`config.mk`:
```
export PLATFORM = ihp-sg13g2
export DESIGN_NAME = uart_reg_slave
export DESIGN_NICKNAME = d
export VERILOG_FILES = /design/src/rtl/uart_reg_slave.sv
export SDC_FILE = /design/constraint.sdc
export NUM_CORES = 1
export LEC_CHECK = 0
export BUFFER_PORTS_ARGS = -buffer_cell sg13g2_buf_2
export CAP_MARGIN = 5
export CORE_UTILIZATION = 55
export CTS_BUF_LIST = sg13g2_buf_4
export CTS_CLUSTER_DIAMETER = 120
export DETAILED_ROUTE_END_ITERATION = 8
export PLACE_DENSITY = 0.75
export SYNTH_ARGS = -nofsm -noshare
export SYNTH_HDL_FRONTEND = slang
export SYNTH_SLANG_ARGS = --single-unit
```
`constraint.sdc`:
```
create_clock -name clk -period 3.4 [get_ports clk]
set_input_delay 0.17 -clock clk [delete_from_list [all_inputs] [get_ports clk]]
set_output_delay 0.17 -clock clk [all_outputs]
set_load 0.02 [all_outputs]
```
`src/rtl/uart_reg_slave.sv`:
```
// UART-attached register-file slave: decodes write (addr|0x80, data) and read (addr)
// commands from an 8O1 serial stream and answers reads after a fixed turnaround.
module uart_reg_slave #(
  parameter int BR      = 434,
  parameter int TA_CYC  = 100,
  parameter int TO_BITS = 20,
  parameter int REG_NUM = 16
) (
  input  logic                 clk,
  input  logic                 rst_n,
  input  logic                 rx,
  output logic                 tx,
  output logic [REG_NUM*8-1:0] reg_out,
  output logic                 wr_pulse,
  output logic [6:0]           wr_addr,
  output logic                 par_err,
  output logic                 frm_err,
  output logic                 busy
);

  localparam int AW     = (REG_NUM > 1) ? $clog2(REG_NUM) : 1;
  localparam int TO_CYC = TO_BITS * BR;
  localparam int CMAX   = (TO_CYC > TA_CYC) ? ((TO_CYC > BR) ? TO_CYC : BR)
                                            : ((TA_CYC > BR) ? TA_CYC : BR);
  localparam int CW     = $clog2(CMAX + 1);

  localparam logic [8:0]    BR_M1      = 9'(BR - 1);
  localparam logic [8:0]    BR_HALF_M1 = 9'(BR / 2 - 1);
  localparam logic [CW-1:0] C_BR_M1    = CW'(BR - 1);
  localparam logic [CW-1:0] C_TA_M1    = CW'(TA_CYC - 1);
  localparam logic [CW-1:0] C_TO_M1    = CW'(TO_CYC - 1);

  typedef enum logic [2:0] {R_IDLE, R_START, R_DATA, R_PAR, R_STOP} rstate_t;
  typedef enum logic [2:0] {IDLE, GET_DATA, TURNAROUND, TX_START, TX_DATA, TX_PAR, TX_STOP} cstate_t;

  logic       r_rx_s1, r_rx_s2, r_rx_s3;
  rstate_t    r_rstate;
  logic [8:0] r_br_cnt;
  logic [2:0] r_rbit;
  logic [7:0] r_rshift;
  logic       r_rpar;
  logic       r_byte_vld;
  logic [7:0] r_byte;
  logic       w_par_ok;

  cstate_t       r_cstate;
  logic [CW-1:0] r_cnt;
  logic [6:0]    r_addr;
  logic [7:0]    r_tx_shift;
  logic          r_tx_par;
  logic [2:0]    r_tbit;
  logic [7:0]    r_regs [REG_NUM];
  logic          w_addr_ok;
  logic          w_rd_ok;
  logic [7:0]    w_rd_data;

  assign w_par_ok  = ^{r_rshift, r_rpar};
  assign w_addr_ok = int'(r_addr) < REG_NUM;
  assign w_rd_ok   = int'(r_byte[6:0]) < REG_NUM;

  always_comb begin
    w_rd_data = 8'h00;
    if (w_rd_ok) w_rd_data = r_regs[r_byte[AW-1:0]];
  end

  for (genvar k = 0; k < REG_NUM; k++) begin : g_flat
    assign reg_out[8*k +: 8] = r_regs[k];
  end

  // Receiver: synchronizer, edge detect, mid-bit sampling of start/data/parity/stop
  always_ff @(posedge clk or negedge rst_n) begin
    if (!rst_n) begin
      r_rx_s1    <= 1'b1;
      r_rx_s2    <= 1'b1;
      r_rx_s3    <= 1'b1;
      r_rstate   <= R_IDLE;
      r_br_cnt   <= '0;
      r_rbit     <= '0;
      r_rshift   <= '0;
      r_rpar     <= 1'b0;
      r_byte_vld <= 1'b0;
      r_byte     <= '0;
      par_err    <= 1'b0;
      frm_err    <= 1'b0;
    end else begin
      r_rx_s1    <= rx;
      r_rx_s2    <= r_rx_s1;
      r_rx_s3    <= r_rx_s2;
      r_byte_vld <= 1'b0;
      par_err    <= 1'b0;
      frm_err    <= 1'b0;
      case (r_rstate)
        R_IDLE: begin
          if (r_rx_s3 && !r_rx_s2) begin
            r_rstate <= R_START;
            r_br_cnt <= '0;
          end
        end
        R_START: begin
          if (r_br_cnt == BR_HALF_M1) begin
            r_br_cnt <= '0;
            r_rbit   <= '0;
            r_rstate <= r_rx_s2 ? R_IDLE : R_DATA;
          end else begin
            r_br_cnt <= r_br_cnt + 9'd1;
          end
        end
        R_DATA: begin
          if (r_br_cnt == BR_M1) begin
            r_br_cnt <= '0;
            r_rshift <= {r_rx_s2, r_rshift[7:1]};
            r_rbit   <= r_rbit + 3'd1;
            if (r_rbit == 3'd7) r_rstate <= R_PAR;
          end else begin
            r_br_cnt <= r_br_cnt + 9'd1;
          end
        end
        R_PAR: begin
          if (r_br_cnt == BR_M1) begin
            r_br_cnt <= '0;
            r_rpar   <= r_rx_s2;
            r_rstate <= R_STOP;
          end else begin
            r_br_cnt <= r_br_cnt + 9'd1;
          end
        end
        R_STOP: begin
          if (r_br_cnt == BR_M1) begin
            r_br_cnt <= '0;
            r_rstate <= R_IDLE;
            par_err  <= !w_par_ok;
            frm_err  <= !r_rx_s2;
            if (w_par_ok && r_rx_s2) begin
              r_byte_vld <= 1'b1;
              r_byte     <= r_rshift;
            end
          end else begin
            r_br_cnt <= r_br_cnt + 9'd1;
          end
        end
        default: r_rstate <= R_IDLE;
      endcase
    end
  end

  // Command decoder, register bank and read-response transmitter
  always_ff @(posedge clk or negedge rst_n) begin
    if (!rst_n) begin
      r_cstate   <= IDLE;
      r_cnt      <= '0;
      r_addr     <= '0;
      r_tx_shift <= '0;
      r_tx_par   <= 1'b0;
      r_tbit     <= '0;
      for (int k = 0; k < REG_NUM; k++) r_regs[k] <= 8'h00;
      tx         <= 1'b1;
      wr_pulse   <= 1'b0;
      wr_addr    <= '0;
      busy       <= 1'b0;
    end else begin
      wr_pulse <= 1'b0;
      case (r_cstate)
        IDLE: begin
          if (r_byte_vld) begin
            r_cnt <= '0;
            busy  <= 1'b1;
            if (r_byte[7]) begin
              r_addr   <= r_byte[6:0];
              r_cstate <= GET_DATA;
            end else begin
              // Snapshot now so nothing after acceptance can change the reply
              r_tx_shift <= w_rd_data;
              r_tx_par   <= ~^w_rd_data;
              r_cstate   <= TURNAROUND;
            end
          end
        end
        GET_DATA: begin
          if (r_byte_vld) begin
            if (w_addr_ok) begin
              r_regs[r_addr[AW-1:0]] <= r_byte;
              wr_pulse <= 1'b1;
              wr_addr  <= r_addr;
            end
            r_cstate <= IDLE;
            busy     <= 1'b0;
          end else if (par_err || frm_err || r_cnt == C_TO_M1) begin
            r_cstate <= IDLE;
            busy     <= 1'b0;
          end else begin
            r_cnt <= r_cnt + 1'b1;
          end
        end
        TURNAROUND: begin
          if (r_cnt == C_TA_M1) begin
            r_cnt    <= '0;
            tx       <= 1'b0;
            r_cstate <= TX_START;
          end else begin
            r_cnt <= r_cnt + 1'b1;
          end
        end
        TX_START: begin
          if (r_cnt == C_BR_M1) begin
            r_cnt      <= '0;
            tx         <= r_tx_shift[0];
            r_tx_shift <= {1'b0, r_tx_shift[7:1]};
            r_tbit     <= '0;
            r_cstate   <= TX_DATA;
          end else begin
            r_cnt <= r_cnt + 1'b1;
          end
        end
        TX_DATA: begin
          if (r_cnt == C_BR_M1) begin
            r_cnt <= '0;
            if (r_tbit == 3'd7) begin
              tx       <= r_tx_par;
              r_cstate <= TX_PAR;
            end else begin
              tx         <= r_tx_shift[0];
              r_tx_shift <= {1'b0, r_tx_shift[7:1]};
              r_tbit     <= r_tbit + 3'd1;
            end
          end else begin
            r_cnt <= r_cnt + 1'b1;
          end
        end
        TX_PAR: begin
          if (r_cnt == C_BR_M1) begin
            r_cnt    <= '0;
            tx       <= 1'b1;
            r_cstate <= TX_STOP;
          end else begin
            r_cnt <= r_cnt + 1'b1;
          end
        end
        TX_STOP: begin
          if (r_cnt == C_BR_M1) begin
            r_cnt    <= '0;
            r_cstate <= IDLE;
            busy     <= 1'b0;
          end else begin
            r_cnt <= r_cnt + 1'b1;
          end
        end
        default: begin
          r_cstate <= IDLE;
          busy     <= 1'b0;
          tx       <= 1'b1;
        end
      endcase
    end
  end

endmodule

```
==> summary.md, run 1 <==
| Metric | Value |
|---|---|
| Status | complete, no violations |
| Latest clock arrival within the worst-skew pair | 0.38 ns |
| Top cells by area, synth | dfrbpq_1 54%, mux2_1 15%, mux4_1 3.6% |
| Metal2 Use GR | 24.1% |
| H-tree lvl count | 2 |
| Diode count | 0 |
| Via count | 7408 |
| Count of nets after finishing | 1117 |
| Fin crit share | 65.0% |
| Vias per cell | 6.65 |
| Mapped Cells | 924 |
| Max cap viols | 0 |
| Worst R2R Setup Slack | 1.19 ns |
| Cell count after placement | 1079 |
| Total gr overflow | 0 |
| Mapped Nets | 927 |
| Syn Std Cell Area | 19200 µm² |
| Arrival @ worst endpoint | 2.47 ns |
| Max-fanout violation count | 0 |
| Clk_skew | 0.0193 ns |
| Worst Tran Pin Value | 0.631 ns |
| Share of cells above drive strength 1 | 17.2% |
| Tightest Hold Check Type | primary input to asynchronous set/reset pin |
| Wire length on Metal3 | 17200 µm |
| Slowest cell delay on critical path | 0.30 ns |
| Commonest non-fill, non-tap cell in the layout | dfrbpq_1 |
| Cts hold-fix bufs | 1 |
| IO Pins | 143 |
| Clock Pin Slew Worst Setup and Hold Paths | 0.06 ns |
| Setup Fix Bufs, Post-CTS | 0 |
| Worst reg-to-reg path cell count | 9 |
| Largest net degree at the start of global routing | 9 |
| Yosys top cell area share | 54.0% |
| Overall power | 0.00449 W |
| Final hold violation count | 0 |
| Metal4 Resource Use GR | 0.0357% |
| Multiplexer share of the synthesized area | 18.6% |
| Iter 0 DRT Violations | 480 |
| GR peak layer | Metal2 |
| Cts repair resizes | 0 |
| Critical Path Sink Type | flip-flop |
| Die Ht | 222 µm |
| Crit path kind | flip-flop to flip-flop |
| Hold Slack | 0.0684 ns |
| Row Count | 49 |
| DIE AREA | 49300 µm² |
| Initial core utilization | 55.7% |
| DRT Pass-1 Iters | 4 |
| Routed WL per cell | 33.6 µm |
| Commonest cells after routing, fill and taps aside | 212 x dfrbpq_1, 159 x mux2_1, 143 x buf_2 |
| Global-route wire length before repair | 55900 µm |
| WL Metal4 | 819 µm |
| Detailed Route WL | 37500 µm |
| Root buf cell | buf_4 |
| Clock sinks | 212 |
| Die width | 222 µm |
| Ratio of total power to cell area | 217 nW/µm² |
| Achievable Freq | 453 MHz |
| Area of the core | 34500 µm² |
| Crit-path slowest cell | a221oi_1 |
| Synthesized flop and latch total | 212 |
| Initial antenna violation count | 0 |
| Tot GR Track Use | 9.87% |
| Placer Congestion | 0.517 |
| Final Util | 60.1% |
| Worst Path Required | 3.66 ns |
| Fin cells | 1114 |
| IO buf count | 142 |
| Crit-path max FO | 8 |
| Combinational family with the most area after synthesis | multiplexers |
| Taps Inserted | 0 |
| Unique masters post-synth | 38 |
| RSZ-0062 raised after global routing | false |
| Metal2 WL | 19400 µm |
| Post-detailed-route count of antenna-violating nets | 0 |
| P_leak | 969 nW |
| Setup violations, final | 0 |
| CP Cell Sequence | buf_1 > buf_1 > buf_1 > mux4_1 > a221oi_1 > xor2_1 > xnor2_1 > xnor2_1 > a21oi_1 |
| Final min period | 2.21 ns |
| Seq/Total Area, Yosys | 54.0% |
| Fillers | 1745 |
| Vias in the first global route | 7562 |
| Layout area overhead | 7.76% |
| CTS Buf Count | 32 |
| Clock buffer depth | 3 |
| Crit start category | flip-flop |
| Number of remaining DRC errors | 0 |
| IR drop worst, VDD | 2410 µV |
| Avg Cell Area, Syn | 20.8 µm² |
| Area leader, netlist | dfrbpq_1 |
| Simple-Gate Fraction of Synth Area | 12.1% |
| Slew Viols, Final | 0 |
| HPWL Detailed | 28300 µm |
| Most frequent CP cell | buf_1 |
| Final setup TNS | 0 ns |
| CTS tree | done |
| XOR/XNOR share of the synthesized area | 2.11% |
| Synth warn | 1 |
| Metal3 Track Usage GR | 16.1% |
| Slew HR | 74.8% |
| Compound-Gate Fraction of Synth Area | 7.16% |
-- layout make-up --
| class | instances | area, µm² | area share [%] |
|---|---|---|---|
| clock buffer | 33 | 479 | 2.31 |
| clock inverter | 1 | 10.9 | 0.0526 |
| inverter | 24 | 132 | 0.639 |
| multi-input combinational | 601 | 7670 | 37.1 |
| sequential | 212 | 10400 | 50.1 |
| timing repair buffer | 243 | 2030 | 9.81 |
-- cells by family after synthesis --
logic type             after synthesis
AO/OA/AOI/OAI                      136
XOR/XNOR                            28
buffers and inverters              111
flip-flops                         212
multiplexers                       177
AND/OR/NAND/NOR                    260
-- path summary, 6_finish.rpt --
check                      startpoint         end
min reg2reg                   r_rx_s1     r_rx_s2
max                         r_byte[0]    r_tx_par
min in group clk              r_rx_s1     r_rx_s2
max in group asynchronous       rst_n  reg_out[2]
max reg2reg                 r_byte[0]    r_tx_par
min                             rst_n   r_cnt[12]
-- stage by stage --
stage          setup WS [ns]  instance area [µm²]
2_1_floorplan           1.93                19200
3_3_place_gp            1.25                20200
3_5_place_dp            1.22                20200
4_1_cts                 1.22                20700
5_1_grt                 1.06                20700
6_report                1.19                20700
-- flip-flops by register name (all words and copies together) (netlist names), 7 cells and up --
signal,cells
reg_out,128
r_cnt,14
r_br_cnt,9
r_byte,8
r_rshift,8
r_tx_shift,8
r_addr,7
wr_addr,7
-- Yosys cell counts, drive strengths merged --
cell	count
a21o	11
a21oi	39
a221oi	12
a22oi	9
and2	20
and3	7
and4	1
buf	87
dfrbpq	212
inv	24
mux2	159
mux4	18
nand2	50
nand2b	38
nand3	24
nand3b	6
nand4	8
nor2	60
nor2b	11
nor3	18
nor4	11
o21ai	65
or2	4
or3	1
or4	1
xnor2	20
xor2	8
-- worst max-delay path, delay by kind of cell (launching register included) --
family / cells / cell delay, ns
buffers and inverters: 3 / 0.80
XOR/XNOR: 3 / 0.41
AO/OA/AOI/OAI: 2 / 0.37
flip-flops: 1 / 0.28
multiplexers: 1 / 0.23
-- metal layers --
layer | up-vias | share of wire, %
Metal5 | - | 0
Metal2 | 3470 | 52
Metal4 | 0 | 2.2
Metal1 | 3789 | -
Metal3 | 149 | 46
-- where the power goes --
part	internal [W]	switching, W
clock	0.000361	0.000541
combinational	0.0000529	0.0000956
sequential	0.00341	0.0000286
(Power assumes the default switching activity.)
==> inputs of run 2 (changes only) <==
--- a/config.mk
+++ b/config.mk
@@ -7,11 +7,11 @@
 export LEC_CHECK = 0
 export BUFFER_PORTS_ARGS = -buffer_cell sg13g2_buf_2
 export CAP_MARGIN = 5
-export CORE_UTILIZATION = 55
+export CORE_UTILIZATION = 53
 export CTS_BUF_LIST = sg13g2_buf_4
 export CTS_CLUSTER_DIAMETER = 120
 export DETAILED_ROUTE_END_ITERATION = 8
-export PLACE_DENSITY = 0.75
+export PLACE_DENSITY = 0.76
 export SYNTH_ARGS = -nofsm -noshare
 export SYNTH_HDL_FRONTEND = slang
 export SYNTH_SLANG_ARGS = --single-unit
==> constraint.sdc (replaced) <==
create_clock -name clk -period 2 [get_ports clk]
set_input_delay 0.1 -clock clk [delete_from_list [all_inputs] [get_ports clk]]
set_output_delay 0.1 -clock clk [all_outputs]
set_load 0.02 [all_outputs]
==> summary.md, run 2 (synthesis gave the netlist of run 1 again) <==
| Metric | Value |
|---|---|
| Clock Pin Slew Worst Setup and Hold Paths | 0.06 ns |
| Post-detailed-route count of antenna-violating nets | 0 |
| CTS tree | done |
| CP Cell Sequence | buf_4 > buf_2 > buf_1 > mux4_1 > nand2b_1 > nand3_1 > xor2_1 > xnor2_1 > xnor2_1 > a21oi_1 |
| Achievable Freq | 560 MHz |
| Vias per cell | 6.64 |
| Total gr overflow | 0 |
| DP Area | 20400 µm² |
| Count of nets after finishing | 1139 |
| IO Pins | 143 |
| Cts repair resizes | 0 |
| Crit-path max FO | 8 |
| Latest clock arrival within the worst-skew pair | 0.38 ns |
| Global-route wire length before repair | 57600 µm |
| Fin cells | 1136 |
| Row Count | 50 |
| Iter 0 DRT Violations | 537 |
| WP buf/inv | 3 |
| Status | complete, no violations |
| Setup violations, final | 0 |
| Critical Path Sink Type | flip-flop |
| Max reg flops | 128 |
| Worst reg-to-reg path cell count | 10 |
| Die Ht | 225 µm |
| Die width | 225 µm |
| P_leak | 1050 nW |
| Vias in the first global route | 7833 |
| Commonest cells after routing, fill and taps aside | 212 x dfrbpq_1, 159 x mux2_1, 150 x buf_2 |
| Via count | 7543 |
| DRT Pass-1 Iters | 5 |
| CTS Buf Count | 32 |
| Final setup TNS | 0 ns |
| Slew Viols, Final | 0 |
| Ratio of total power to cell area | 364 nW/µm² |
| Initial core utilization | 53.5% |
| Max-fanout violation count | 0 |
| IO buf count | 142 |
| Diode count | 0 |
| Final min period | 1.79 ns |
| Cell count after placement | 1101 |
| Clk_skew | 0.0155 ns |
| Clock sinks | 212 |
| Area of the core | 35900 µm² |
| Most frequent CP cell | xnor2_1 |
| Largest net degree at the start of global routing | 9 |
| Arrival @ worst endpoint | 2.04 ns |
| Tot GR Track Use | 9.68% |
| CP delay by family, top | buffers and inverters |
| H-tree lvl count | 2 |
| Crit path kind | flip-flop to flip-flop |
| Initial antenna violation count | 0 |
| Design Area, Final | 20900 µm² |
| Max cap viols | 0 |
| RSZ-0062 raised after global routing | false |
| Metal3 Track Usage GR | 15.5% |
| Slew HR | 81.0% |
| Worst Path Required | 2.26 ns |
| GR peak layer | Metal2 |
| Hold Slack | 0.143 ns |
| Taps Inserted | 0 |
| Clock buffer depth | 3 |
| HPWL Detailed | 29000 µm |
| Fin crit share | 89.3% |
| Worst Tran Pin Value | 0.477 ns |
| Final hold violation count | 0 |
| IR drop worst, VDD | 3960 µV |
| Commonest non-fill, non-tap cell in the layout | dfrbpq_1 |
| Placer Congestion | 0.505 |
| Slowest cell delay on critical path | 0.28 ns |
| Routed WL per cell | 33.1 µm |
| Number of remaining DRC errors | 0 |
| Root buf cell | buf_4 |
| Metal4 Resource Use GR | 0.0431% |
| Crit start category | flip-flop |
| DIE AREA | 50800 µm² |
| Metal2 Use GR | 24.0% |
| Tightest Hold Check Type | primary input to asynchronous set/reset pin |
| Crit-path slowest cell | mux4_1 |
| Layout area overhead | 8.69% |
| CP Depth | 10 |
| Detailed Route WL | 37600 µm |
| Share of cells above drive strength 1 | 17.6% |
## run 2: cell count changes in the layout (fill, tap and decap cells not counted)
| cell | before | now |
|---|---|---|
| buf_4 | 33 | 34 |
| buf_1 | 99 | 113 |
| buf_2 | 143 | 150 |
## run 2: worst paths after layout
check                           from     endpoint  slack, ns
hold / removal                 rst_n       r_rpar       0.14
setup / recovery           r_byte[2]     r_tx_par       0.21
max in group asynchronous      rst_n  reg_out[59]       1.30
min in group clk                  rx      r_rx_s1       0.19
hold reg to reg              r_rx_s1      r_rx_s2       0.20
setup reg to reg           r_byte[2]     r_tx_par       0.21
## run 2: metrics by stage
step / setup slack [ns] / total power (W) / util (%)
after floorplan: 0.526 / 0.00608 / -
after global placement: 0.300 / 0.00617 / 56.8
after detailed placement: 0.246 / 0.00618 / 56.8
after CTS: 0.229 / 0.00762 / 58.2
after global routing: 0.0912 / 0.00780 / 58.2
final: 0.215 / 0.00761 / 58.2
## run 2: worst reg2reg max path, stage delays in order (launching register included)
cell and delay (ns):
dfrbpq_1 0.22, buf_4 0.16, buf_2 0.18, buf_1 0.20, mux4_1 0.28, nand2b_1 0.09
nand3_1 0.09, xor2_1 0.14, xnor2_1 0.12, xnor2_1 0.11, a21oi_1 0.07
## run 2: cell type report
type                       instances  area (µm²)
fill                            1851       15000
clock buffer                      33         479
sequential                       212       10400
inverter                          24         132
timing repair buffer             265        2210
clock inverter                     1        10.9
multi-input combinational        601        7670
## run 2: report_power, final
part / internal, W / total, W / switching (W)
clock network: 0.000614 / 0.00152 / 0.000905
registers: 0.00579 / 0.00585 / 0.0000561
logic: 0.0000897 / 0.000243 / 0.000153
## run 2: what timing repair did
| action | 4_1_cts | 5_1_grt |
|---|---|---|
| setup buffers | 0 | 0 |
| hold buffers | 1 | 0 |
| endpoints found under the hold margin | 1 | 0 |
## run 2: per-layer routing
metal | vias to the layer above | share of wire [%] | wire length [µm]
Metal3 | 154 | 45 | 16900
Metal1 | 3833 | - | -
Metal5 | - | 0.088 | 33
Metal4 | 2 | 2.7 | 1020
Metal2 | 3554 | 52 | 19700
==> inputs of run 3 (changes only) <==
--- a/config.mk
+++ b/config.mk
@@ -7,11 +7,13 @@
 export LEC_CHECK = 0
 export BUFFER_PORTS_ARGS = -buffer_cell sg13g2_buf_2
 export CAP_MARGIN = 5
+export CORE_ASPECT_RATIO = 1.2
 export CORE_UTILIZATION = 53
 export CTS_BUF_LIST = sg13g2_buf_4
 export CTS_CLUSTER_DIAMETER = 120
 export DETAILED_ROUTE_END_ITERATION = 8
 export PLACE_DENSITY = 0.76
+export SKIP_LAST_GASP = 1
 export SYNTH_ARGS = -nofsm -noshare
 export SYNTH_HDL_FRONTEND = slang
 export SYNTH_SLANG_ARGS = --single-unit
==> summary.md, run 3 (synthesis gave the netlist of run 1 again) <==
| Metric | Value |
|---|---|
| Status | complete, no violations |
| Max cap viols | 0 |
| Latest clock arrival within the worst-skew pair | 0.38 ns |
| Diode count | 0 |
| Iter 0 DRT Violations | 366 |
| Final setup TNS | 0 ns |
| Worst R2R Setup Slack | 0.22 ns |
| IO buf count | 142 |
| Cts repair resizes | 0 |
| Max reg flops | 128 |
| Number of remaining DRC errors | 0 |
| Clk_skew | 0.0240 ns |
| DRT Pass-1 Iters | 4 |
| Register area | 10400 µm² |
| Share of cells above drive strength 1 | 18.3% |
| Setup violations, final | 0 |
| Initial antenna violation count | 0 |
| Via count | 7489 |
| Hold Slack | 0.116 ns |
| Global-route wire length before repair | 57200 µm |
| Tot GR Track Use | 9.67% |
| CP Cell Sequence | buf_4 > buf_1 > nand2b_1 > nand3_1 > nand3_1 > nand2b_1 > a221oi_1 > xnor2_1 > xnor2_1 > xnor2_1 > a21oi_1 |
| Clock sinks | 212 |
| Tightest Hold Check Type | primary input to asynchronous set/reset pin |
| CTS Buf Count | 32 |
| Count of nets after finishing | 1143 |
| IO Pins | 143 |
| Area of the core | 35400 µm² |
| Clk network pwr share | 19.9% |
| Root buf cell | buf_4 |
| Crit-path max FO | 8 |
| Sw Share | 14.6% |
| NetSw | 0.00111 W |
| WL Metal4 | 890 µm |
| CP startpoint | r_byte[2] |
| Critical Path Sink Type | flip-flop |
| Fin crit share | 88.8% |
| Placer Congestion | 0.547 |
| P_int | 0.00650 W |
| Wire length on Metal3 | 16800 µm |
| Most frequent CP cell | xnor2_1 |
| Arrival @ worst endpoint | 2.04 ns |
| Sequential share of power | 76.8% |
| Routed WL per cell | 32.3 µm |
| HPWL Detailed | 28500 µm |
| Row Count | 54 |
| Reg2Reg Launch Point | r_byte[2] |
| Ratio of total power to cell area | 363 nW/µm² |
| Die Ht | 244 µm |
| Slew Viols, Final | 0 |
| DIE AREA | 50900 µm² |
| Post-detailed-route count of antenna-violating nets | 0 |
| IR drop worst, VDD | 3540 µV |
| Total gr overflow | 0 |
| Taps Inserted | 0 |
| Multi-input logic area | 7670 µm² |
| Reg2reg end | r_tx_par |
| Setup Fix Bufs, Post-CTS | 0 |
| Cts hold-fix bufs | 1 |
| H-tree lvl count | 2 |
| Crit start category | flip-flop |
| Clock Pin Slew Worst Setup and Hold Paths | 0.06 ns |
| Achievable Freq | 563 MHz |
| Crit path to | r_tx_par |
| Worst reg-to-reg path cell count | 11 |
| Commonest cells after routing, fill and taps aside | 212 x dfrbpq_1, 159 x mux2_1, 157 x buf_2 |
| Commonest non-fill, non-tap cell in the layout | dfrbpq_1 |
| Slew HR | 82.8% |
| Max-fanout violation count | 0 |
| Logic pwr share | 3.3% |
| P_leak | 1030 nW |
| Metal2 WL | 19200 µm |
| CTS tree | done |
| Clock buffer depth | 3 |
| Die width | 209 µm |
| Largest net degree at the start of global routing | 9 |
| Final hold violation count | 0 |
| Vias in the first global route | 7886 |
| Final min period | 1.78 ns |
| Crit path kind | flip-flop to flip-flop |
| Detailed Route WL | 36900 µm |
| Worst Path Required | 2.27 ns |
| Initial core utilization | 54.4% |
| Slowest cell delay on critical path | 0.24 ns |
| Crit-path slowest cell | buf_1 |
| Worst Tran Pin Value | 0.431 ns |
| RSZ-0062 raised after global routing | false |
| Layout area overhead | 9.03% |
| Vias per cell | 6.57 |
| Fillers | 1739 |
==> run 3: cell count changes in the layout (fill, tap and decap cells not counted), sizes merged <==
cell / before / now
buf: 297 / 301
==> run 3: power by group through the flow <==
stage	registers, W	clock network, W	logic [W]
after floorplan	0.00592	0	0.000159
after global placement	0.00593	0	0.000244
after detailed placement	0.00593	0	0.000251
after CTS	0.00584	0.00152	0.000253
after global routing	0.00584	0.00168	0.000279
final	0.00584	0.00151	0.000253
==> run 3: worst min path at each step <==
stage,start,end,cells after the start,slack (ns)
3_3_place_gp,r_rx_s1,r_rx_s2,0,0.18
5_1_grt,rst_n,r_tx_shift[6],2,0.1
4_1_cts,rst_n,r_tx_shift[6],2,0.11
3_5_place_dp,r_rx_s1,r_rx_s2,0,0.18
6_report,rst_n,r_tx_shift[6],2,0.12
2_1_floorplan,rx,r_rx_s1,1,0.15
==> run 3: area by class of cell <==
type,instances,area share (%)
inverter,24,0.632
timing repair buffer,269,10.9
clock inverter,1,0.0519
multi-input combinational,601,36.6
sequential,212,49.5
clock buffer,33,2.29
==> run 3: worst max-delay path, delay by kind of cell (launching register included) <==
kind,cells,cell delay (ns)
flops,1,0.23
xor+xnor,3,0.39
simple gates,4,0.38
buf+inv,2,0.40
compound gates,2,0.26
==> run 3: per-layer routing <==
metal / global-route usage, % / part of all wire [%] / vias up
Metal1: - / - / 3844
Metal2: 24.2 / 52 / 3476
Metal3: 15.4 / 45 / 169
Metal4: 0.213 / 2.4 / 0
Metal5: 0 / 0 / -
==> run 3: metrics by stage <==
step	setup slack [ns]	util (%)	area, µm²	total power [W]	cells
floorplan	0.526	-	19200	0.00608	924
detailed placement	0.237	57.8	20500	0.00618	1105
global route	0.0621	59.3	21000	0.00781	1140
CTS	0.236	59.3	21000	0.00762	1140
finish	0.225	59.3	21000	0.00761	1140
global placement	0.278	57.8	20500	0.00617	1105
